The PDK used here is IHP SG13G2 with a modified .lib file: the timing, capacitance and power values were changed, while the .lef, .gds and wire RC files are unchanged. All results below are for the modified .lib, and differ from what the original PDK gives.

--- src/rtl/bsmul_pkg.sv ---
// Shared types and address helper for the bit-serial multiply address generator.
package bsmul_pkg;

  localparam int unsigned DEF_BWADDR = 21;
  localparam int unsigned DEF_BWLEN  = 8;
  localparam int unsigned DEF_BWPREC = 4;

  typedef enum logic [1:0] {IDLE, RUN, DRAIN} state_e;

  // Start address of a bit-plane; product and sum wrap modulo 2^DEF_BWADDR.
  function automatic logic [DEF_BWADDR-1:0] plane_addr(
    input logic [DEF_BWADDR-1:0] base,
    input logic [DEF_BWPREC-1:0] off,
    input logic [DEF_BWADDR-1:0] stride
  );
    logic [DEF_BWADDR-1:0] off_x;
    off_x = {{(DEF_BWADDR-DEF_BWPREC){1'b0}}, off};
    return base + off_x * stride;
  endfunction

endpackage

--- src/rtl/bsmul_agu.sv ---
// Bit-serial multiply AGU: walks zigzagu plane pairs and streams LEN word-read beats
// per pair into a single output register with valid/ready handshake.
module bsmul_agu #(
  parameter int unsigned BWADDR = bsmul_pkg::DEF_BWADDR,
  parameter int unsigned BWLEN  = bsmul_pkg::DEF_BWLEN,
  parameter int unsigned BWPREC = bsmul_pkg::DEF_BWPREC
) (
  input  logic              clk,
  input  logic              rst_n,
  input  logic              start,
  output logic              start_ready,
  input  logic [BWPREC-1:0] pw,
  input  logic [BWPREC-1:0] pd,
  input  logic [BWLEN-1:0]  len,
  input  logic [BWADDR-1:0] wbase,
  input  logic [BWADDR-1:0] dbase,
  input  logic [BWADDR-1:0] wstride,
  input  logic [BWADDR-1:0] dstride,
  output logic              zz_clr,
  output logic              zz_step,
  output logic [BWPREC-1:0] zz_pw,
  output logic [BWPREC-1:0] zz_pd,
  input  logic [BWPREC-1:0] zz_offw,
  input  logic [BWPREC-1:0] zz_offd,
  input  logic              zz_sh,
  output logic              o_valid,
  input  logic              o_ready,
  output logic [BWADDR-1:0] o_waddr,
  output logic [BWADDR-1:0] o_daddr,
  output logic              o_sh,
  output logic              o_last,
  output logic              done
);
  import bsmul_pkg::*;

  state_e              state;
  logic [BWLEN-1:0]    len_q, k;
  logic [2*BWPREC-1:0] pos;
  logic [BWADDR-1:0]   wbase_q, dbase_q, wstride_q, dstride_q;
  logic [BWADDR-1:0]   k_ext;
  logic                first_sh;
  logic                accept, load, k_last, pos_last, degenerate;

  always_comb begin
    start_ready = (state == IDLE);
    accept      = start && start_ready;
    zz_clr      = !rst_n || accept;
    load        = (state == RUN) && (!o_valid || o_ready);
    k_last      = (k == len_q - BWLEN'(1));
    pos_last    = (pos == (2*BWPREC)'(1));
    // Step is combinational so the new offsets are present for the very next load.
    zz_step     = load && k_last && !pos_last;
    degenerate  = (pw == '0) || (pd == '0) || (len == '0);
    k_ext       = {{(BWADDR-BWLEN){1'b0}}, k};
  end

  always_ff @(posedge clk or negedge rst_n) begin
    if (!rst_n) begin
      state     <= IDLE;
      zz_pw     <= '0;
      zz_pd     <= '0;
      len_q     <= '0;
      k         <= '0;
      pos       <= '0;
      wbase_q   <= '0;
      dbase_q   <= '0;
      wstride_q <= '0;
      dstride_q <= '0;
      first_sh  <= 1'b0;
      o_valid   <= 1'b0;
      o_waddr   <= '0;
      o_daddr   <= '0;
      o_sh      <= 1'b0;
      o_last    <= 1'b0;
      done      <= 1'b0;
    end else begin
      done <= 1'b0;
      case (state)
        IDLE: begin
          if (start) begin
            zz_pw     <= pw;
            zz_pd     <= pd;
            len_q     <= len;
            wbase_q   <= wbase;
            dbase_q   <= dbase;
            wstride_q <= wstride;
            dstride_q <= dstride;
            k         <= '0;
            pos       <= {{BWPREC{1'b0}}, pw} * {{BWPREC{1'b0}}, pd};
            first_sh  <= 1'b0;
            // Empty jobs pass through DRAIN for one cycle so done and start_ready line up.
            if (degenerate) begin
              state <= DRAIN;
              done  <= 1'b1;
            end else begin
              state <= RUN;
            end
          end
        end
        RUN: begin
          if (load) begin
            o_valid <= 1'b1;
            o_waddr <= plane_addr(wbase_q, zz_offw, wstride_q) + k_ext;
            o_daddr <= plane_addr(dbase_q, zz_offd, dstride_q) + k_ext;
            o_sh    <= (k == '0) && first_sh && zz_sh;
            o_last  <= k_last && pos_last;
            if (k_last) begin
              k   <= '0;
              pos <= pos - (2*BWPREC)'(1);
              if (pos_last) state <= DRAIN;
              else          first_sh <= 1'b1;
            end else begin
              k <= k + BWLEN'(1);
            end
          end
        end
        DRAIN: begin
          if (!o_valid || o_ready) begin
            o_valid <= 1'b0;
            o_sh    <= 1'b0;
            o_last  <= 1'b0;
            done    <= o_valid;
            state   <= IDLE;
          end
        end
        default: state <= IDLE;
      endcase
    end
  end

endmodule

--- config.mk ---
export PLATFORM = ihp-sg13g2
export DESIGN_NAME = bsmul_agu
export DESIGN_NICKNAME = d
export VERILOG_FILES = /design/src/rtl/bsmul_pkg.sv /design/src/rtl/bsmul_agu.sv
export SDC_FILE = /design/constraint.sdc
export NUM_CORES = 1
export LEC_CHECK = 0
export ABC_AREA = 0
export BUFFER_PORTS_ARGS = -buffer_cell sg13g2_buf_2
export CELL_PAD_IN_SITES_DETAIL_PLACEMENT = 1
export CELL_PAD_IN_SITES_GLOBAL_PLACEMENT = 2
export CORE_ASPECT_RATIO = 1.2
export CORE_MARGIN = 20
export CORE_UTILIZATION = 35
export CTS_BUF_LIST = sg13g2_buf_4 sg13g2_buf_8
export DETAILED_ROUTE_END_ITERATION = 7
export HOLD_SLACK_MARGIN = 0.03
export LIB_FILES = /design/modified/sg13g2_stdcell_typ_1p20V_25C.lib
export PLACE_DENSITY = 0.76
export SYNTH_ARGS = -nofsm -noshare
export SYNTH_HDL_FRONTEND = slang
export SYNTH_SLANG_ARGS = --single-unit
--- constraint.sdc ---
create_clock -name clk -period 3.3 [get_ports clk]
set_input_delay 0.33 -clock clk [delete_from_list [all_inputs] [get_ports clk]]
set_output_delay 0.33 -clock clk [all_outputs]
set_load 0.02 [all_outputs]
--- ihp-sg13g2_excerpts/config.mk ---
# From ihp-sg13g2/config.mk (excerpt)
# The design's config.mk overrides what is set with ?=.
export DONT_USE_CELLS += \
sg13g2_lgcp_1 \
sg13g2_sighold \
sg13g2_slgcp_1 \
sg13g2_dfrbp_2
export CORE_MARGIN ?= 17.5
export PLACE_DENSITY ?= 0.65
export MIN_ROUTING_LAYER    ?= Metal2
export MAX_ROUTING_LAYER    ?= Metal5
--- ihp-sg13g2_excerpts/tech.lef ---
# From ihp-sg13g2/lef/sg13g2_tech.lef (excerpt)
LAYER Metal1
  TYPE ROUTING ;
  DIRECTION HORIZONTAL ;
  PITCH 0.42 ;
  WIDTH 0.16 ;
END Metal1
LAYER Metal2
  TYPE ROUTING ;
  DIRECTION VERTICAL ;
  PITCH 0.48 ;
  WIDTH 0.20 ;
END Metal2
LAYER Metal3
  TYPE ROUTING ;
  DIRECTION HORIZONTAL ;
  PITCH 0.42 ;
  WIDTH 0.20 ;
END Metal3
LAYER Metal4
  TYPE ROUTING ;
  DIRECTION VERTICAL ;
  PITCH 0.48 ;
  WIDTH 0.20 ;
END Metal4
LAYER Metal5
  TYPE ROUTING ;
  DIRECTION HORIZONTAL ;
  PITCH 0.42 ;
  WIDTH 0.20 ;
END Metal5
# From ihp-sg13g2/lef/sg13g2_stdcell.lef (excerpt)
SITE CoreSite
  CLASS CORE ;
  SIZE 0.48 BY 3.78 ;
END CoreSite
--- ihp-sg13g2_excerpts/setRC.tcl ---
# From ihp-sg13g2/setRC.tcl (excerpt)
# kohm/um and pF/um, for estimates until the routed wires are extracted.
set_layer_rc -layer Metal2 -resistance 2.53519E-03 -capacitance 1.69121E-04
set_layer_rc -layer Metal3 -resistance 1.54329E-03 -capacitance 1.82832E-04
set_layer_rc -layer Metal4 -resistance 6.31424E-04 -capacitance 1.66454E-04
set_layer_rc -layer Metal5 -resistance 6.84051E-04 -capacitance 8.57431E-05
set_wire_rc -signal -resistance 2.07259E-03 -capacitance 1.73072E-04
set_wire_rc -clock -resistance 2.48603E-03 -capacitance 1.44812E-04
--- ihp-sg13g2_excerpts/modified/cells.lib ---
/* modified .lib (not the original values) */
/* An excerpt, not the whole library; the values are the modified ones that the flow read. It holds,
   for a selection of cell families, the type with the most total area after synthesis of run 1.
   Some cells of the worst setup path after synthesis of run 1 are included. Some of that path's
   arcs have their delay table, with only the index points near the path's slews and loads. Where
   several tables fit an arc's edges, the slowest sets its delay; tables that set no delay on this
   path are left out. Further tables are examples, with their first few index points only.
   Everything else is left out. */
/* /design/modified/sg13g2_stdcell_typ_1p20V_25C.lib (modified) */
library (sg13g2_stdcell_typ_1p20V_25C) {
  delay_model : table_lookup;
  capacitive_load_unit (1,pf);
  leakage_power_unit : "1pW";
  time_unit : "1ns";
  voltage_unit : "1V";
  input_threshold_pct_fall : 50;
  input_threshold_pct_rise : 50;
  nom_voltage : 1.2;
  output_threshold_pct_fall : 50;
  output_threshold_pct_rise : 50;
  slew_lower_threshold_pct_fall : 20;
  slew_lower_threshold_pct_rise : 20;
  slew_upper_threshold_pct_fall : 80;
  slew_upper_threshold_pct_rise : 80;
  power_lut_template (POWER_7x7ds1) {
    variable_1 : input_transition_time;
    variable_2 : total_output_net_capacitance;
  }
  lu_table_template (TIMING_DELAY_7x7ds1) {
    variable_1 : input_net_transition;
    variable_2 : total_output_net_capacitance;
  }
  power_lut_template (passive_POWER_7x1ds1) {
    variable_1 : input_transition_time;
  }
  cell (sg13g2_a21oi_1) {
    area : 9.072;
    cell_leakage_power : 183.163;
    pin (Y) {
      direction : "output";
      function : "!((A1*A2)+B1)";
    }
    pin (A1) {
      direction : "input";
      capacitance : 0.00256183;
      rise_capacitance : 0.00253803;
      fall_capacitance : 0.00258563;
    }
    pin (A2) {
      direction : "input";
      capacitance : 0.00259207;
      rise_capacitance : 0.00263145;
      fall_capacitance : 0.00255269;
    }
    pin (B1) {
      direction : "input";
      capacitance : 0.00244655;
      rise_capacitance : 0.00250648;
      fall_capacitance : 0.00238662;
    }
  }
  cell (sg13g2_a221oi_1) {
    area : 14.5152;
    pin (Y) {
      direction : "output";
      function : "!((A1*A2)+(B1*B2)+C1)";
      timing () {
        related_pin : "C1";
        timing_sense : negative_unate;
        timing_type : combinational;
        when : "(A1 * !A2 * !B1 * !B2)";
        cell_fall (TIMING_DELAY_7x7ds1) {
          index_1 ("0.174, 0.3294, 0.6408");
          index_2 ("0.001, 0.0234");
          values ( \
            "0.0772592, 0.191512", \
            "0.0987696, 0.255559", \
            "0.126585, 0.348902" \
          );
        }
      }
    }
    pin (A1) {
      direction : "input";
      capacitance : 0.00252157;
      rise_capacitance : 0.00250006;
      fall_capacitance : 0.00254307;
    }
    pin (A2) {
      direction : "input";
      capacitance : 0.0025521;
      rise_capacitance : 0.00259315;
      fall_capacitance : 0.00251106;
    }
    pin (B1) {
      direction : "input";
      capacitance : 0.00248585;
      rise_capacitance : 0.00247878;
      fall_capacitance : 0.00249292;
    }
    pin (B2) {
      direction : "input";
      capacitance : 0.0025675;
      rise_capacitance : 0.00262246;
      fall_capacitance : 0.00251255;
    }
    pin (C1) {
      direction : "input";
      capacitance : 0.00242752;
      rise_capacitance : 0.00249336;
      fall_capacitance : 0.00236167;
    }
  }
  cell (sg13g2_and2_1) {
    area : 9.072;
    cell_leakage_power : 158.251;
    pin (X) {
      direction : "output";
      function : "(A*B)";
    }
    pin (A) {
      direction : "input";
      capacitance : 0.00244086;
      rise_capacitance : 0.0024426;
      fall_capacitance : 0.00243911;
    }
    pin (B) {
      direction : "input";
      capacitance : 0.00243468;
      rise_capacitance : 0.00248592;
      fall_capacitance : 0.00238343;
    }
  }
  cell (sg13g2_and3_1) {
    area : 12.7008;
    pin (X) {
      direction : "output";
      function : "(A*B*C)";
      timing () {
        related_pin : "C";
        timing_sense : positive_unate;
        timing_type : combinational;
        cell_fall (TIMING_DELAY_7x7ds1) {
          index_1 ("0.0186, 0.0966, 0.174");
          index_2 ("0.001, 0.0234");
          values ( \
            "0.0857148, 0.158482", \
            "0.133422, 0.20708", \
            "0.165753, 0.241116" \
          );
        }
      }
    }
    pin (A) {
      direction : "input";
      capacitance : 0.00243429;
      rise_capacitance : 0.00242746;
      fall_capacitance : 0.00244112;
    }
    pin (B) {
      direction : "input";
      capacitance : 0.00241383;
      rise_capacitance : 0.00245427;
      fall_capacitance : 0.0023734;
    }
    pin (C) {
      direction : "input";
      capacitance : 0.00242158;
      rise_capacitance : 0.00247355;
      fall_capacitance : 0.00236962;
    }
  }
  cell (sg13g2_buf_1) {
    area : 7.2576;
    cell_leakage_power : 130.174;
    pin (X) {
      direction : "output";
      function : "A";
    }
    pin (A) {
      direction : "input";
      capacitance : 0.00233129;
      rise_capacitance : 0.00236151;
      fall_capacitance : 0.00230107;
    }
  }
  cell (sg13g2_buf_8) {
    area : 23.5872;
    pin (X) {
      direction : "output";
      function : "A";
      timing () {
        related_pin : "A";
        timing_sense : positive_unate;
        timing_type : combinational;
        cell_rise (TIMING_DELAY_7x7ds1) {
          index_1 ("0.0186, 0.0966, 0.174");
          index_2 ("0.001, 0.1872");
          values ( \
            "0.0631336, 0.145443", \
            "0.105857, 0.189495", \
            "0.133652, 0.219509" \
          );
        }
      }
    }
    pin (A) {
      direction : "input";
      capacitance : 0.00882275;
      rise_capacitance : 0.00897012;
      fall_capacitance : 0.0086754;
    }
  }
  cell (sg13g2_dfrbpq_1) {
    area : 48.9888;
    cell_leakage_power : 709.617;
    pin (Q) {
      direction : "output";
      function : "IQ";
      timing () {
        related_pin : "CLK";
        timing_sense : non_unate;
        timing_type : rising_edge;
        cell_rise (TIMING_DELAY_7x7ds1) {
          index_1 ("0.0186, 0.0966, 0.174");
          index_2 ("0.001, 0.0234, 0.039");
          values ( \
            "0.115671, 0.163951, 0.196005", \
            "0.143473, 0.192179, 0.224319", \
            "0.162468, 0.211085, 0.243217" \
          );
        }
      }
    }
    pin (CLK) {
      direction : "input";
      capacitance : 0.00271429;
      rise_capacitance : 0.00290996;
      fall_capacitance : 0.002486;
      internal_power () {
        rise_power (passive_POWER_7x1ds1) {
          index_1 ("0.0186, 0.0966, 0.174");
          values ( \
            "0.0133666, 0.0128992, 0.0129311" \
          );
        }
      }
    }
    pin (D) {
      direction : "input";
      capacitance : 0.00139123;
      rise_capacitance : 0.00138134;
      fall_capacitance : 0.00140113;
    }
    pin (RESET_B) {
      direction : "input";
      capacitance : 0.00498493;
      rise_capacitance : 0.00499466;
      fall_capacitance : 0.00497681;
    }
    ff (IQ,IQN) {
      clear : "RESET_B'";
      clocked_on : "CLK";
      next_state : "D";
    }
  }
  cell (sg13g2_inv_1) {
    area : 5.4432;
    cell_leakage_power : 81.9042;
    pin (Y) {
      direction : "output";
      function : "!(A)";
      timing () {
        related_pin : "A";
        timing_sense : negative_unate;
        timing_type : combinational;
        cell_rise (TIMING_DELAY_7x7ds1) {
          index_1 ("0.0186, 0.0966, 0.174");
          index_2 ("0.001, 0.0234");
          values ( \
            "0.0150122, 0.0619747", \
            "0.0290784, 0.0929867", \
            "0.0361053, 0.117552" \
          );
        }
      }
    }
    pin (A) {
      direction : "input";
      capacitance : 0.0031542;
      rise_capacitance : 0.00321112;
      fall_capacitance : 0.00309728;
    }
  }
  cell (sg13g2_mux2_1) {
    area : 18.144;
    cell_leakage_power : 406.459;
    pin (X) {
      direction : "output";
      function : "(!S*A0)+(S*A1)";
      timing () {
        related_pin : "A0";
        timing_sense : positive_unate;
        timing_type : combinational;
        cell_rise (TIMING_DELAY_7x7ds1) {
          index_1 ("0.0186, 0.0966, 0.174");
          index_2 ("0.001, 0.0234, 0.039");
          values ( \
            "0.104202, 0.197346, 0.255893", \
            "0.151042, 0.244625, 0.3033", \
            "0.182917, 0.277677, 0.336541" \
          );
        }
      }
    }
    pin (A0) {
      direction : "input";
      capacitance : 0.00211322;
      rise_capacitance : 0.00214549;
      fall_capacitance : 0.00208094;
    }
    pin (A1) {
      direction : "input";
      capacitance : 0.0021923;
      rise_capacitance : 0.00222444;
      fall_capacitance : 0.00216016;
    }
    pin (S) {
      direction : "input";
      capacitance : 0.00383824;
      rise_capacitance : 0.00387341;
      fall_capacitance : 0.00380306;
    }
  }
  cell (sg13g2_nand2_1) {
    area : 7.2576;
    cell_leakage_power : 129.993;
    pin (Y) {
      direction : "output";
      function : "!(A*B)";
      internal_power () {
        related_pin : "B";
        rise_power (POWER_7x7ds1) {
          index_1 ("0.0186, 0.0966, 0.174");
          index_2 ("0.001, 0.0234, 0.039");
          values ( \
            "0.00149616, 0.00160932, 0.00159039", \
            "0.00137915, 0.00150491, 0.00150889", \
            "0.00146838, 0.00145761, 0.00148607" \
          );
        }
      }
    }
    pin (A) {
      direction : "input";
      capacitance : 0.00242418;
      rise_capacitance : 0.00245922;
      fall_capacitance : 0.00238914;
    }
    pin (B) {
      direction : "input";
      capacitance : 0.00250162;
      rise_capacitance : 0.00260067;
      fall_capacitance : 0.00240257;
    }
  }
  cell (sg13g2_nand3_1) {
    area : 9.072;
    pin (Y) {
      direction : "output";
      function : "!(A*B*C)";
      timing () {
        related_pin : "B";
        timing_sense : negative_unate;
        timing_type : combinational;
        cell_fall (TIMING_DELAY_7x7ds1) {
          index_1 ("0.174, 0.3294, 0.6408");
          index_2 ("0.001, 0.0234");
          values ( \
            "0.0761852, 0.201143", \
            "0.0944382, 0.243736", \
            "0.119731, 0.312594" \
          );
        }
      }
    }
    pin (A) {
      direction : "input";
      capacitance : 0.00241901;
      rise_capacitance : 0.00244922;
      fall_capacitance : 0.00238879;
    }
    pin (B) {
      direction : "input";
      capacitance : 0.00252797;
      rise_capacitance : 0.00261652;
      fall_capacitance : 0.00243942;
    }
    pin (C) {
      direction : "input";
      capacitance : 0.0025025;
      rise_capacitance : 0.00260421;
      fall_capacitance : 0.0024008;
    }
  }
  cell (sg13g2_nor2_1) {
    area : 7.2576;
    cell_leakage_power : 135.165;
    pin (Y) {
      direction : "output";
      function : "!(A+B)";
      timing () {
        related_pin : "B";
        timing_sense : negative_unate;
        timing_type : combinational;
        cell_fall (TIMING_DELAY_7x7ds1) {
          index_1 ("0.0966, 0.174");
          index_2 ("0.001, 0.0234, 0.039");
          values ( \
            "0.0431965, 0.119781, 0.157191", \
            "0.0545436, 0.154157, 0.198188" \
          );
        }
      }
    }
    pin (A) {
      direction : "input";
      capacitance : 0.00246295;
      rise_capacitance : 0.00243987;
      fall_capacitance : 0.00248604;
    }
    pin (B) {
      direction : "input";
      capacitance : 0.00236444;
      rise_capacitance : 0.00242414;
      fall_capacitance : 0.00230473;
    }
  }
  cell (sg13g2_o21ai_1) {
    area : 9.072;
    cell_leakage_power : 148.169;
    pin (Y) {
      direction : "output";
      function : "!((A1+A2)*B1)";
      timing () {
        related_pin : "A2";
        timing_sense : negative_unate;
        timing_type : combinational;
        cell_rise (TIMING_DELAY_7x7ds1) {
          index_1 ("0.0186, 0.0966, 0.174");
          index_2 ("0.001, 0.0234");
          values ( \
            "0.0491264, 0.181746", \
            "0.0738338, 0.211673", \
            "0.0911753, 0.240908" \
          );
        }
      }
    }
    pin (A1) {
      direction : "input";
      capacitance : 0.00360756;
      rise_capacitance : 0.00370667;
      fall_capacitance : 0.00350844;
    }
    pin (A2) {
      direction : "input";
      capacitance : 0.00357444;
      rise_capacitance : 0.00377447;
      fall_capacitance : 0.00337442;
    }
    pin (B1) {
      direction : "input";
      capacitance : 0.0034343;
      rise_capacitance : 0.00353059;
      fall_capacitance : 0.00333801;
    }
  }
  cell (sg13g2_or2_1) {
    area : 9.072;
    cell_leakage_power : 191.875;
    pin (X) {
      direction : "output";
      function : "(A+B)";
    }
    pin (A) {
      direction : "input";
      capacitance : 0.0017775;
      rise_capacitance : 0.0017707;
      fall_capacitance : 0.0017843;
    }
    pin (B) {
      direction : "input";
      capacitance : 0.00165393;
      rise_capacitance : 0.00169125;
      fall_capacitance : 0.00161659;
    }
  }
  cell (sg13g2_or4_1) {
    area : 14.5152;
    pin (X) {
      direction : "output";
      function : "(A+B+C+D)";
      timing () {
        related_pin : "B";
        timing_sense : positive_unate;
        timing_type : combinational;
        cell_fall (TIMING_DELAY_7x7ds1) {
          index_1 ("0.0186, 0.0966");
          index_2 ("0.001, 0.0234");
          values ( \
            "0.141433, 0.209241", \
            "0.162124, 0.230054" \
          );
        }
      }
    }
    pin (A) {
      direction : "input";
      capacitance : 0.00186325;
      rise_capacitance : 0.00187273;
      fall_capacitance : 0.00185377;
    }
    pin (B) {
      direction : "input";
      capacitance : 0.00179795;
      rise_capacitance : 0.00182322;
      fall_capacitance : 0.00177268;
    }
    pin (C) {
      direction : "input";
      capacitance : 0.00177436;
      rise_capacitance : 0.00181107;
      fall_capacitance : 0.00173766;
    }
    pin (D) {
      direction : "input";
      capacitance : 0.00171525;
      rise_capacitance : 0.00179033;
      fall_capacitance : 0.00164017;
    }
  }
  cell (sg13g2_xnor2_1) {
    area : 14.5152;
    cell_leakage_power : 260.988;
    pin (Y) {
      direction : "output";
      function : "!(A^B)";
      timing () {
        related_pin : "B";
        timing_sense : positive_unate;
        timing_type : combinational;
        when : "A";
        cell_fall (TIMING_DELAY_7x7ds1) {
          index_1 ("0.0186, 0.0966");
          index_2 ("0.001, 0.0234, 0.039");
          values ( \
            "0.0805727, 0.182773, 0.254029", \
            "0.116433, 0.221336, 0.292839" \
          );
        }
      }
      internal_power () {
        related_pin : "B";
        rise_power (POWER_7x7ds1) {
          index_1 ("0.0186, 0.0966, 0.174");
          index_2 ("0.001, 0.0234");
          values ( \
            "0.00970469, 0.00966435", \
            "0.00929331, 0.00948565", \
            "0.00930012, 0.00950265" \
          );
        }
      }
    }
    pin (A) {
      direction : "input";
      capacitance : 0.00444121;
      rise_capacitance : 0.00446743;
      fall_capacitance : 0.00441499;
    }
    pin (B) {
      direction : "input";
      capacitance : 0.00401976;
      rise_capacitance : 0.00403659;
      fall_capacitance : 0.00400294;
    }
  }
}
(results with the modified .lib)
Yosys cells after proc, flatten, opt, wreduce, memory -nomap -nowiden
Index checks and enable logic that the tools add are counted.
{ "op_classes": {"mul": 3, "n_reduce_logical": 28, "n_div": 0, "n_lt_le_gt_ge": 0, "bitwise_logic": 0, "n_addsub": 7, "n_shift": 0, "n_eq_ne": 10, "n_mux": 31} }
{ "op_table": {"columns": ["operator", "count"], "rows": [
  ["$mux W8", 6],
  ["$add A21 B21 Y21", 2],
  ["$add A21 B8 Y21", 2],
  ["$mul A4 B21 Y21", 2],
  ["$pmux W8 S2", 2],
  ["$logic_not A8 Y1", 2],
  ["$sub A8 B1 Y8 const B", 2],
  ["$mux W2", 6],
  ["$ne A2 B2 Y1 const B", 6],
  ["$mux W1", 11],
  ["$pmux W1 S2", 5],
  ["$reduce_and A5 Y1", 2],
  ["$add A8 B1 Y8 const B", 1],
  ["$eq A8 B1 Y1 const B", 1],
  ["$eq A8 B8 Y1", 1],
  ["$logic_not A4 Y1", 2],
  ["$mul A4 B4 Y8", 1],
  ["$logic_and A1 B1 Y1", 7],
  ["$pmux W2 S3", 1],
  ["$reduce_and A3 Y1", 2],
  ["$logic_or A1 B1 Y1", 4],
  ["$reduce_and A2 Y1", 2],
  ["$reduce_and A4 Y1", 1],
  ["$reduce_bool A2 Y1", 2],
  ["other kinds (4)", 6]
]} }
{ "totals": {"wordCells": 96, "out_inout_bits": 57, "n_memories": 0, "inputBits": 113, "latch_bits": 0, "mem_bits_ro": 0, "mem_bits_rw": 0, "reg_bits": 165} }

Longest topological paths before layout
Gate-level depths: netlist of run 1.
{ "depth": {"ltp_word": 6, "mapped_depth": 27, "depth_no_buf": 20} }

Least setup slack after synthesis of run 1
OpenSTA, ideal clock, no wires.
{ "synth_path": {"path_kind": "input-to-reg", "startpoint": "input zz_offw[1]", "endpoint": "register o_waddr[19]", "stages": 25, "path_slack_ns": -0.074, "t_arrival_ns": 3.281, "path_buffers": 5, "setup_time_ns": 0.093, "required_ns": 3.207, "cell_sequence": "buf_8 and4_1 buf_1 o21ai_1 and3_1 a221oi_1 a221oi_1 buf_4 or4_1 a221oi_1 nor2_1 or3_1 buf_4 a221oi_1 a21oi_2 a221oi_1 nand3_1 and3_2 a21o_1 buf_4 a21o_1 a22oi_1 o21ai_1 xnor2_1 o21ai_1"} }
{ "synth_via": {"elab_chain_len": 3} }
{ "synth_rtl": {"columns": ["item", "line", "text"], "rows": [
  ["start: declaration", "bsmul_agu.sv:23", "input logic [BWPREC-1:0] zz_offw,"],
  ["$mul A4 B21 Y21", "bsmul_pkg.sv:18", "return base + off_x * stride;"],
  ["$add A21 B21 Y21", "bsmul_pkg.sv:18", null],
  ["$add A21 B8 Y21", "bsmul_agu.sv:103", "o_waddr <= plane_addr(wbase_q, zz_offw, wstride_q) + k_ext;"],
  ["end signal: assignment", "bsmul_agu.sv:103", null],
  ["end: declaration", "bsmul_agu.sv:28", "output logic [BWADDR-1:0] o_waddr,"]
]} }
Every way passes these cells.
A chain may end at the register's enable or synchronous reset.

Worst setup path in the final report of run 1
{ "layout_path": {"startpoint": "register wstride_q[0]", "endpoint": "register o_waddr[20]"} }
{ "layout_via": {"elab_chain_len": 3} }
{ "layout_rtl": {"columns": ["item", "line", "text"], "rows": [
  ["start: declaration", "bsmul_agu.sv:39", "logic [BWADDR-1:0] wbase_q, dbase_q, wstride_q, dstride_q;"],
  ["start signal: assignment", "bsmul_agu.sv:86", "wstride_q <= wstride;"],
  ["$mul A4 B21 Y21", "bsmul_pkg.sv:18", null],
  ["$add A21 B21 Y21", "bsmul_pkg.sv:18", null],
  ["$add A21 B8 Y21", "bsmul_agu.sv:103", null]
]} }
Every way passes these cells.

Use of the excerpt's cells after synthesis of run 1
{ "synth_cells_by_type": {"columns": ["cell_type", "count", "total_area_um2"], "rows": [
  ["dfrbpq_1", 165, 8083.2],
  ["xnor2_1", 251, 3643.3],
  ["nand2_1", 346, 2511.1],
  ["mux2_1", 107, 1941.4],
  ["o21ai_1", 209, 1896.0],
  ["buf_1", 175, 1270.1],
  ["nor2_1", 142, 1030.6],
  ["a21oi_1", 99, 898.1],
  ["and2_1", 61, 553.4],
  ["nand3_1", 54, 489.9],
  ["or2_1", 47, 426.4],
  ["inv_1", 70, 381.0],
  ["a221oi_1", 26, 377.4],
  ["buf_8", 4, 94.3],
  ["and3_1", 6, 76.2],
  ["or4_1", 3, 43.5],
  ["types not in the excerpt (17)", 340, 3914.0],
  ["total", 2105, 27630.0]
]} }

Cell delays on the worst setup path before layout of run 1
OpenSTA, ideal clock, no wires.
{ "synth_path_start": {"path_kind": "input-to-reg", "input_arrival_ns": 0.3300} }
{ "synth_path_arcs": {"columns": ["cell_type", "pins", "edge_in_out", "input_slew_ns", "output_load_pF", "arc_delay_ns"], "rows": [
  ["buf_8", "A -> X", "rise -> rise", 0.0000, 0.0207, 0.0616],
  ["and4_1", "A -> X", "rise -> rise", 0.0260, 0.0024, 0.1509],
  ["buf_1", "A -> X", "rise -> rise", 0.0451, 0.0090, 0.0955],
  ["o21ai_1", "A2 -> Y", "rise -> fall", 0.0535, 0.0048, 0.0559],
  ["and3_1", "C -> X", "fall -> fall", 0.0457, 0.0065, 0.1202],
  ["a221oi_1", "B1 -> Y", "fall -> rise", 0.0411, 0.0061, 0.1801],
  ["a221oi_1", "C1 -> Y", "rise -> fall", 0.1754, 0.0036, 0.0910],
  ["buf_4", "A -> X", "fall -> fall", 0.0880, 0.0075, 0.1134],
  ["or4_1", "B -> X", "fall -> fall", 0.0266, 0.0049, 0.1554],
  ["a221oi_1", "B2 -> Y", "fall -> rise", 0.0377, 0.0024, 0.1538],
  ["nor2_1", "B -> Y", "rise -> fall", 0.1222, 0.0019, 0.0502],
  ["or3_1", "A -> X", "fall -> fall", 0.0372, 0.0036, 0.1157],
  ["buf_4", "A -> X", "fall -> fall", 0.0283, 0.0223, 0.0925],
  ["a221oi_1", "B2 -> Y", "fall -> rise", 0.0364, 0.0052, 0.1837],
  ["a21oi_2", "A2 -> Y", "rise -> fall", 0.1637, 0.0144, 0.1440],
  ["a221oi_1", "B2 -> Y", "fall -> rise", 0.0920, 0.0078, 0.2371],
  ["nand3_1", "B -> Y", "rise -> fall", 0.2039, 0.0024, 0.0877],
  ["and3_2", "B -> X", "fall -> fall", 0.0541, 0.0068, 0.1301],
  ["a21o_1", "A1 -> X", "fall -> fall", 0.0359, 0.0036, 0.1285],
  ["buf_4", "A -> X", "fall -> fall", 0.0359, 0.0129, 0.0893],
  ["a21o_1", "A2 -> X", "fall -> fall", 0.0290, 0.0071, 0.1479],
  ["a22oi_1", "A1 -> Y", "fall -> rise", 0.0480, 0.0084, 0.1313],
  ["o21ai_1", "A2 -> Y", "rise -> fall", 0.1333, 0.0040, 0.0704],
  ["xnor2_1", "B -> Y", "fall -> fall", 0.0405, 0.0034, 0.1016],
  ["o21ai_1", "A2 -> Y", "fall -> rise", 0.0546, 0.0014, 0.0628]
]} }
{ "synth_path_end": {"t_arrival_ns": 3.2806, "required_ns": 3.2068, "path_slack_ns": -0.0738} }

(results with the modified .lib)
==> load_flow_metrics.sql, run 1 <==
INSERT INTO impl_metrics (metric_group, metric, value, unit) VALUES
('die', 'dieWidth', '296', 'um'),
('die', 'die_area', '103000', 'sq um'),
('die', 'coreArea', '77500', 'sq um'),
('clocking', 'clock_sink_count', '165', ''),
('synthesis', 'synth.area.mux_share', '7.03', '%'),
('final_layout', 'areaGrowthSynthToFinish', '12.3', '%'),
('sta', 'worst-slew-pin-transition', '0.473', 'ns'),
('synthesis', 'synth-compound-area-share', '14.1', '%'),
('grt', 'global_route.overflow_total', '0', ''),
('critical_path', 'setup.worst_path.class', 'register to register', ''),
('routing', 'metal4_wirelength', '995', 'um'),
('routing', 'drc_errors', '0', ''),
('routing', 'postRouteWirelength', '66600', 'um'),
('sta', 'final.min_clock_period', '3.25', 'ns'),
('final_layout', 'layout-drive-gt1-share', '10.6', '%'),
('synthesis', 'seq_area_frac_synth', '29.3', '%'),
('grt', 'groute.usage.overall', '8.39', '%'),
('final_layout', 'highest_count_cells_in_the_layout_ignoring_fill_and_taps', 'sg13g2_nand2_1, sg13g2_buf_1, sg13g2_xnor2_1, sg13g2_o21ai_1, sg13g2_buf_2', ''),
('routing', 'initialDrtViolationCount', '642', ''),
('routing', 'vias', '14500', ''),
('clocking', 'ctsHtreeMaxLevel', '5', ''),
('synthesis', 'yosys.area_share.xor_xnor', '17.0', '%'),
('die', 'row_count', '80', ''),
('synthesis', 'netlist_area', '27600', 'sq um'),
('sta', 'clock_skew', '0.0160', 'ns'),
('place', 'place.gp.congestion', '0.514', ''),
('synthesis', 'syn_nets', '2218', ''),
('sta', 'number_of_max_fanout_violations_in_the_final_report', '1', ''),
('outcome', 'violations', 'fanout limit', ''),
('routing', 'drt_pre_antenna_iters', '4', ''),
('sta', 'max-slew-margin-rel', '81.1', '%'),
('sta', 'fin_crit_sh', '98.4', '%'),
('sta', 'rsz0062_at_grt', 'true', ''),
('synthesis', 'post-synth-top-area-cell', 'sg13g2_dfrbpq_1', ''),
('die', 'initial_core_util', '35.6', '%'),
('grt', 'via_count_of_the_first_global_routing_pass', '15000', ''),
('synthesis', 'synth_area_leaders', 'sg13g2_dfrbpq_1, sg13g2_xnor2_1, sg13g2_nand2_1', ''),
('die', 'n_tap_cell', '0', ''),
('final_layout', 'final_common_cell', 'sg13g2_nand2_1', ''),
('sta', 'count_of_endpoints_failing_hold_in_the_final_timing_report', '0', ''),
('synthesis', 'synthesis_stage_register_bit_count', '165', ''),
('outcome', 'status', 'complete, but fails checks', ''),
('place', 'numPlacedInstances', '2365', ''),
('synthesis', 'synth_comb_area_leader', 'simple AND/OR/NAND/NOR gates', ''),
('synthesis', 'syn-instance-count', '2105', ''),
('routing', 'route.antenna.remaining_nets', '0', ''),
('clocking', 'worstSkewPairLatency', '0.39', 'ns'),
('routing', 'detail_route.wl_per_cell', '27.3', 'um'),
('final_layout', 'post-route-cell-area', '31000', 'sq um'),
('die', 'dieHeight', '348', 'um'),
('final_layout', 'antenna_cells_inserted', '0', ''),
('critical_path', 'crit_path_frequent_cell', 'sg13g2_a221oi_1', ''),
('pwr', 'ir_drop', '8.44', 'mV'),
('routing', 'drt-vias-per-instance', '5.96', ''),
('clocking', 'tritoncts_clock_tree', 'built', ''),
('grt', 'antenna_found_initial', '0', ''),
('clocking', 'clk_root_buf', 'sg13g2_buf_8', ''),
('routing', 'route.layer.metal2.wl', '39300', 'um'),
('sta', 'maxClockFrequency', '0.308', 'GHz'),
('critical_path', 'timing.critical_path.to_type', 'register', ''),
('clocking', 'number_of_clock_buffers_inserted_by_tritoncts', '49', ''),
('routing', 'top_layer', 'Metal4', ''),
('sta', 'timing.final.setup_violations', '0', ''),
('synthesis', 'share_of_the_synthesized_area_in_the_top_cell_type', '29.3', '%'),
('final_layout', 'utilization', '40.0', '%'),
('critical_path', 'crit_slowest_cell', 'sg13g2_a221oi_1', ''),
('die', 'floorplan.io_pins', '170', ''),
('clocking', 'clk_transition_reported_paths', '0.04', 'ns'),
('grt', 'largest_net_degree_at_the_start_of_global_routing', '17', ''),
('place', 'placed_cell_area', '29600', 'sq um'),
('sta', 'timing_max_transition_violations_final', '0', '');
==> Yosys cell counts (all sizes together) <==
master and count:
or4 3, and4 7, nor2 142, dfrbpq 165
xor2 73, a21o 22, nor2b 38, or3 6
xnor2 251, inv 70, a21oi 100, nand2b 40
and3 7, nand4 20, o21ai 209, or2 47
a221oi 26, a22oi 39, and2 61, nand2 347
mux2 107, nand3 54, nor4 14, nand3b 9
nor3 27, buf 221
==> worst max-delay path, delay by kind of cell, from the launching register on <==
family          cells  cell delay, ns
simple gates        9            1.06
flops               1            0.18
buf+inv             3            0.30
xor+xnor            1            0.13
compound gates      9            1.49
==> logic make-up after synthesis <==
| kind of cell | Yosys count |
|---|---|
| AOI/OAI and AO/OA | 396 |
| xor gates and xnor gates | 324 |
| buffers and inverters | 291 |
| DFF | 165 |
| muxes | 107 |
| and+or+nand+nor | 822 |
==> sequential cells by signal (all words and copies together), names as in the netlist <==
signal     count
zz_pd          4
dbase_q       21
o_last         1
done           1
zz_pw          4
o_valid        1
dstride_q     21
wstride_q     21
o_waddr       21
first_sh       1
len_q          8
wbase_q       21
k              8
o_daddr       21
state          2
pos            8
o_sh           1
==> worst paths after layout <==
| path | startpoint | to | cells past startpoint | slack (ns) |
|---|---|---|---|---|
| worst min register to register | o_waddr[14] | o_waddr[14] | 2 | 0.21 |
| max in group asynchronous | rst_n | o_daddr[5] | 4 | 2.08 |
| min in group asynchronous | rst_n | dstride_q[13] | 2 | 0.43 |
| worst max register to register | wstride_q[0] | o_waddr[20] | 22 | 0.05 |
| worst min-delay path | dbase[2] | dbase_q[2] | 3 | 0.1 |
| worst max-delay path | wstride_q[0] | o_waddr[20] | 22 | 0.05 |
==> power breakdown <==
group	switching (mW)	internal (mW)	total (mW)
Sequential	0.0651	3.43	3.50
Combinational	0.575	0.431	1.01
Clock	0.667	0.916	1.59
Total	1.31	4.78	6.09
==> cell type report <==
cell class / instances / area, sq um / area share [%]
multi-input combinational: 1649 / 17300 / 55.9
sequential: 165 / 8090 / 26.1
timing repair buffer: 498 / 4020 / 13.0
clock buffer: 49 / 1160 / 3.73
inverter: 70 / 381 / 1.23
clock inverter: 5 / 27.2 / 0.0877
==> routing by layer <==
layer	up-vias	track usage, %
Metal5	-	0
Metal4	0	0.00413
Metal3	158	12.1
Metal2	6672	22.5
Metal1	7697	-
==> repair_timing <==
item,in CTS,in global routing
setup endpoints to repair,0,10
endpoints found under the hold margin,0,0
setup buffers,0,17
gates resized for setup,0,20
==> stage by stage <==
stage                     setup slack [ns]  total power [mW]  hold slack, ns
after floorplan                   -0.00885              4.15           0.218
after global placement              -0.111              4.48           0.202
after detailed placement            -0.217              4.51           0.206
after CTS                          0.00438              6.10          0.0476
after global routing                -0.175              6.33          0.0352
final                               0.0516              6.09          0.0971
Power figures use the tool's default switching activity.
==> run 2, diff against run 1 <==
Settings changed: ABC_AREA 0 to 1, BUFFER_PORTS_ARGS -buffer_cell sg13g2_buf_2 to unset, CORE_UTILIZATION 35 to 37, DONT_BUFFER_PORTS set to 1, PLACE_DENSITY 0.76 to 0.77.
(results with the modified .lib)
==> load_flow_metrics.sql, run 2 <==
INSERT INTO impl_metrics (metric_group, metric, value, unit) VALUES
('sta', 'maxClockFrequency', '0.444', 'GHz'),
('grt', 'via_count_of_the_first_global_routing_pass', '12900', ''),
('clocking', 'worstSkewPairLatency', '0.38', 'ns'),
('synthesis', 'synth-main-ff-cell', 'sg13g2_dfrbpq_1', ''),
('min_path', 'hold_path_class', 'primary input to async pin', ''),
('synthesis', 'post-synth-top-area-cell', 'sg13g2_dfrbpq_1', ''),
('grt', 'groute.usage.overall', '8.05', '%'),
('synthesis', 'synthesis_stage_register_bit_count', '165', ''),
('sta', 'max-slew-margin-rel', '73.6', '%'),
('sta', 'clock_skew', '0.00807', 'ns'),
('critical_path', 'worstPathArrival', '1.92', 'ns'),
('sta', 'rsz0062_at_grt', 'false', ''),
('routing', 'vias', '12100', ''),
('die', 'initial_core_util', '37.4', '%'),
('routing', 'postRouteWirelength', '56300', 'um'),
('routing', 'drc_errors', '0', ''),
('final_layout', 'highest_count_cells_in_the_layout_ignoring_fill_and_taps', 'sg13g2_nand2_1, sg13g2_inv_1, sg13g2_o21ai_1, sg13g2_dfrbpq_1, sg13g2_xnor2_1', ''),
('sta', 'number_of_max_fanout_violations_in_the_final_report', '1', ''),
('sta', 'fin_tns_setup', '0', 'ns'),
('clocking', 'cts.path.max_buffers', '3', ''),
('place', 'place.gp.congestion', '0.536', ''),
('die', 'n_tap_cell', '0', ''),
('routing', 'drt_pre_antenna_iters', '4', ''),
('die', 'floorplan.io_pins', '170', ''),
('clocking', 'number_of_clock_buffers_inserted_by_tritoncts', '49', ''),
('routing', 'dr_wl_metal3', '22500', 'um'),
('sta', 'timing.final.setup_violations', '0', ''),
('synthesis', 'syn_nets', '2192', ''),
('die', 'die_area', '92900', 'sq um'),
('place', 'hpwl', '45600', 'um'),
('clocking', 'tritoncts_clock_tree', 'built', ''),
('grt', 'global_route.overflow_total', '0', ''),
('synthesis', 'syn-instance-count', '2079', ''),
('final_layout', 'antenna_cells_inserted', '0', ''),
('clocking', 'clk_root_buf', 'sg13g2_buf_8', ''),
('synthesis', 'synth_area_per_cell', '12.5', 'sq um'),
('sta', 'timing_max_transition_violations_final', '0', ''),
('place', 'port_buffers', '0', ''),
('synthesis', 'yosysWarningCount', '1', ''),
('die', 'coreArea', '69400', 'sq um'),
('critical_path', 'setup.worst_path.class', 'register to primary output', ''),
('synthesis', 'synth.distinct_cells', '33', ''),
('critical_path', 'timing.critical_path.to_type', 'primary output', ''),
('final_layout', 'layout-drive-gt1-share', '7.23', '%'),
('outcome', 'violations', 'fanout limit', ''),
('routing', 'metal4_wirelength', '1080', 'um'),
('die', 'row_count', '76', ''),
('sta', 'count_of_endpoints_failing_hold_in_the_final_timing_report', '0', ''),
('sta', 'worst-slew-pin-transition', '0.661', 'ns'),
('sta', 'fin_crit_sh', '68.3', '%'),
('die', 'dieHeight', '330', 'um'),
('critical_path', 'worstSetupStartpointType', 'register', ''),
('routing', 'route.layer.metal2.wl', '32700', 'um'),
('sta', 'final.min_clock_period', '2.25', 'ns'),
('routing', 'initialDrtViolationCount', '407', ''),
('synthesis', 'synth_area_leaders', 'sg13g2_dfrbpq_1, sg13g2_nand2_1, sg13g2_xnor2_1', ''),
('critical_path', 'worstPathMaxFanout', '7', ''),
('grt', 'antenna_found_initial', '0', ''),
('run', 'cap_viol_max_count', '0', ''),
('synthesis', 'yosysMostFrequentCell', 'sg13g2_nand2_1', ''),
('grt', 'largest_net_degree_at_the_start_of_global_routing', '167', ''),
('synthesis', 'netlist_area', '25900', 'sq um'),
('final_layout', 'num-nets-final', '2198', ''),
('outcome', 'status', 'complete, but fails checks', ''),
('clocking', 'clk_transition_reported_paths', '0.03', 'ns'),
('critical_path', 'critPathRequiredTime', '2.97', 'ns'),
('clocking', 'ctsHtreeMaxLevel', '5', ''),
('synthesis', 'seq_area_frac_synth', '31.2', '%'),
('routing', 'drt-vias-per-instance', '5.81', ''),
('synthesis', 'synth.cells.most_frequent', 'sg13g2_nand2_1, sg13g2_inv_1, sg13g2_o21ai_1', ''),
('final_layout', 'areaGrowthSynthToFinish', '1.84', '%'),
('synthesis', 'share_of_the_synthesized_area_in_the_top_cell_type', '31.2', '%'),
('routing', 'detail_route.wl_per_cell', '27.0', 'um'),
('clocking', 'post_cts.repair.setup_buffers', '0', ''),
('final_layout', 'final_common_cell', 'sg13g2_nand2_1', ''),
('clocking', 'clock_sink_count', '165', ''),
('grt', 'grt_pass1_wl', '87000', 'um'),
('routing', 'route.antenna.remaining_nets', '0', ''),
('die', 'dieWidth', '282', 'um');
## run 2: path summary, 6_finish.rpt
path / startpoint / to / slack (ns) / cells past startpoint
max: state[0] / zz_step / 1.05 / 7
min: rst_n / wbase_q[3] / 0.04 / 0
max reg2reg: k[2] / o_daddr[17] / 1.24 / 31
max in group asynchronous: rst_n / o_daddr[13] / 3.11 / 0
min reg2reg: pos[1] / pos[1] / 0.23 / 2
min in group clk: pw[1] / zz_pw[1] / 0.09 / 2
## run 2: routing by layer
metal | vias to the layer above | track usage (%) | share of wire [%]
Metal5 | - | 0 | 0
Metal4 | 0 | 0.160 | 1.9
Metal3 | 121 | 11.8 | 40
Metal2 | 5434 | 21.4 | 58
Metal1 | 6567 | - | -
## run 2: critical path, cell delays in order (launching register included)
cell and delay, ns:
sg13g2_dfrbpq_1 0.15, sg13g2_inv_1 0.03, sg13g2_nor2_1 0.15, sg13g2_inv_1 0.12
sg13g2_nor2_1 0.26, sg13g2_inv_1 0.11, sg13g2_buf_1 0.18, sg13g2_nor4_1 0.57
## run 2: repair_timing
| item | 4_1_cts | 5_1_grt |
|---|---|---|
| hold buffers | 4 | 19 |
| gates resized for setup | 0 | 0 |
| hold endpoints to repair | 4 | 19 |
## run 2: kinds of logic (layout without fill, tap and decap cells)
logic type,after synthesis,count (layout),synth area share (%)
AND/OR/NAND/NOR,1027,1027,32.1
buffers and inverters,383,392,11.1
XOR/XNOR,208,208,11.6
AO/OA/AOI/OAI,200,200,7.21
flip-flops,165,165,31.2
multiplexers,96,96,6.72
## run 2: cell type report
cell class,count,area (sq um)
Clock inverter,5,27.2
Timing Repair Buffer,60,644
Fill cell,5226,43000
Clock buffer,49,1160
Inverter,278,1530
Multi-Input combinational cell,1531,15000
Sequential cell,165,8080
## run 2: stage by stage
stage	setup WS (ns)	util [%]	cell area (sq um)	hold slack (ns)	cells
2_1_floorplan	1.17	-	25900	0.208	2079
3_3_place_gp	1.14	35.8	24800	0.226	2011
3_5_place_dp	1.05	35.8	24800	0.225	2011
4_1_cts	0.937	37.6	26100	0.0306	2069
5_1_grt	0.751	38.1	26400	0.0301	2088
6_report	1.05	38.1	26400	0.0426	2088
Power of run 2 is left out: the tool's default activity adds up to more than one toggle a clock period on the data nets, which glitch-free logic cannot reach.
==> run 3, diff against run 2 <==
Clock period 3.3 ns to 1.8 ns, I/O delays scaled along.
(results with the modified .lib)
==> load_flow_metrics.sql, run 3 (synthesis gave the netlist of run 2 again) <==
INSERT INTO impl_metrics (metric_group, metric, value, unit) VALUES
('outcome', 'status', 'complete, but fails checks', ''),
('outcome', 'violations', 'hold timing, fanout limit, setup timing', ''),
('clocking', 'clock_sink_count', '165', ''),
('sta', 'clock_skew', '0.0117', 'ns'),
('grt', 'grt_pass1_wl', '96400', 'um'),
('die', 'floorplan.io_pins', '170', ''),
('place', 'port_buffers', '0', ''),
('sta', 'final.min_clock_period', '1.98', 'ns'),
('clocking', 'clk_transition_reported_paths', '0.03', 'ns'),
('final_layout', 'nFillCells', '5223', ''),
('routing', 'detail_route.wl_per_cell', '24.1', 'um'),
('sta', 'max-slew-margin-rel', '84.5', '%'),
('sta', 'worst-slew-pin-transition', '0.389', 'ns'),
('routing', 'postRouteWirelength', '62100', 'um'),
('routing', 'vias', '13800', ''),
('final_layout', 'antenna_cells_inserted', '0', ''),
('grt', 'via_count_of_the_first_global_routing_pass', '14300', ''),
('die', 'row_count', '76', ''),
('grt', 'global_route.overflow_total', '0', ''),
('grt', 'antenna_found_initial', '0', ''),
('routing', 'drc_errors', '0', ''),
('clocking', 'tritoncts_clock_tree', 'built', ''),
('place', 'hpwl', '48100', 'um'),
('critical_path', 'timing.critical_path.to_type', 'register', ''),
('routing', 'drt-vias-per-instance', '5.37', ''),
('sta', 'timing.final.setup_violations', '19', ''),
('final_layout', 'multi_input_comb_area', '15200', 'sq um'),
('final_layout', 'post-route-cell-area', '31200', 'sq um'),
('critical_path', 'worstSetupStartpointType', 'register', ''),
('grt', 'largest_net_degree_at_the_start_of_global_routing', '160', ''),
('critical_path', 'worstPathArrival', '2.26', 'ns'),
('sta', 'rsz0062_at_grt', 'true', ''),
('min_path', 'hold_path_class', 'primary input to async pin', ''),
('clocking', 'clk_root_buf', 'sg13g2_buf_8', ''),
('final_layout', 'register_area', '8110', 'sq um'),
('die', 'n_tap_cell', '0', ''),
('sta', 'number_of_max_fanout_violations_in_the_final_report', '2', ''),
('clocking', 'cts.path.max_buffers', '3', ''),
('routing', 'drt_pre_antenna_iters', '5', ''),
('critical_path', 'critPathRequiredTime', '2.08', 'ns'),
('die', 'die_area', '92900', 'sq um'),
('die', 'coreArea', '69400', 'sq um'),
('clocking', 'number_of_clock_buffers_inserted_by_tritoncts', '49', ''),
('sta', 'timing_max_transition_violations_final', '0', ''),
('sta', 'maxClockFrequency', '0.506', 'GHz'),
('sta', 'fin_worst_hold_slack', '-0.0486', 'ns'),
('sta', 'count_of_endpoints_failing_hold_in_the_final_timing_report', '48', ''),
('critical_path', 'setup.worst_path.class', 'register to register', ''),
('routing', 'route.antenna.remaining_nets', '0', ''),
('final_layout', 'highest_count_cells_in_the_layout_ignoring_fill_and_taps', 'sg13g2_nand2_1, sg13g2_buf_1, sg13g2_inv_1, sg13g2_o21ai_1, sg13g2_dfrbpq_1', ''),
('sta', 'fin_crit_sh', '110', '%'),
('run', 'cap_viol_max_count', '0', ''),
('clocking', 'ctsHtreeMaxLevel', '5', ''),
('final_layout', 'num-nets-final', '2681', ''),
('die', 'initial_core_util', '37.4', '%'),
('die', 'dieWidth', '282', 'um'),
('place', 'placed_cell_area', '27400', 'sq um'),
('final_layout', 'layout-drive-gt1-share', '10.5', '%'),
('sta', 'final.setup.worst_slack', '-0.176', 'ns'),
('grt', 'groute.usage.overall', '8.78', '%'),
('clocking', 'worstSkewPairLatency', '0.38', 'ns'),
('critical_path', 'worstPathMaxFanout', '4', ''),
('final_layout', 'areaGrowthSynthToFinish', '20.3', '%'),
('die', 'dieHeight', '330', 'um'),
('routing', 'initialDrtViolationCount', '515', ''),
('place', 'place.gp.congestion', '0.544', ''),
('final_layout', 'final_common_cell', 'sg13g2_nand2_1', '');
==> run 3: worst max-delay path, stage by stage, from the launching register on <==
cell	delay [ns]
sg13g2_dfrbpq_2	0.15
sg13g2_nand2_2	0.05
sg13g2_inv_2	0.03
sg13g2_nand2_2	0.04
sg13g2_nand2_2	0.02
sg13g2_xnor2_1	0.11
sg13g2_xnor2_1	0.17
sg13g2_xor2_1	0.19
sg13g2_xor2_1	0.18
sg13g2_xnor2_1	0.13
sg13g2_nand2b_2	0.10
sg13g2_nand2_2	0.04
sg13g2_nor2_2	0.05
sg13g2_nand3_1	0.08
sg13g2_nand2_2	0.04
sg13g2_nand2_2	0.03
sg13g2_nand2_2	0.03
sg13g2_nand2_2	0.04
sg13g2_nand2_2	0.03
sg13g2_nand2_2	0.03
sg13g2_nand2_2	0.03
sg13g2_nand3_1	0.07
sg13g2_nand2_2	0.04
sg13g2_xor2_1	0.13
sg13g2_o21ai_1	0.07
==> run 3: worst paths after layout <==
check / from / endpoint / slack, ns / cells past startpoint
max: dstride_q[5] / o_daddr[18] / -0.18 / 24
min: rst_n / pos[2] / -0.05 / 0
max in group asynchronous: rst_n / wbase_q[2] / 1.11 / 1
min reg2reg: pos[1] / pos[1] / 0.24 / 2
min in group clk: pd[2] / pos[7] / 0.07 / 6
max reg2reg: dstride_q[5] / o_daddr[18] / -0.18 / 24
==> run 3: layout make-up <==
type,count,share of cell area [%]
clock inverter,5,0.0872
timing repair buffer,543,16.5
sequential,165,26.0
clock buffer,49,3.70
inverter,278,4.99
multi-input combinational,1531,48.7
==> run 3: metal layers <==
layer / global-route usage, % / wire (um) / part of all wire, %
Metal2: 24.4 / 37800 / 61
Metal5: 0 / 0 / 0
Metal4: 0.0751 / 1260 / 2.0
Metal3: 12.1 / 23000 / 37
==> run 3: through the flow <==
step / setup TNS [ns] / hold slack [ns] / instances / utilization [%] / setup slack (ns)
floorplan: -1.34 / 0.208 / 2079 / - / -0.162
finish: -1.97 / -0.0486 / 2571 / 45.0 / -0.176
global route: -7.25 / 0.0515 / 2571 / 45.0 / -0.391
global placement: -1.68 / 0.227 / 2346 / 39.5 / -0.173
CTS: -1.75 / 0.0363 / 2556 / 44.5 / -0.166
detailed placement: -3.56 / 0.231 / 2346 / 39.5 / -0.255
==> run 3: timing repair <==
item	in CTS	in global routing
hold endpoints to repair	115	11
resized for setup	56	47
setup buffers	59	35
hold buffers	106	1
setup endpoints to repair	24	36
pin swaps	74	93
Power of run 3 is left out for the same reason.
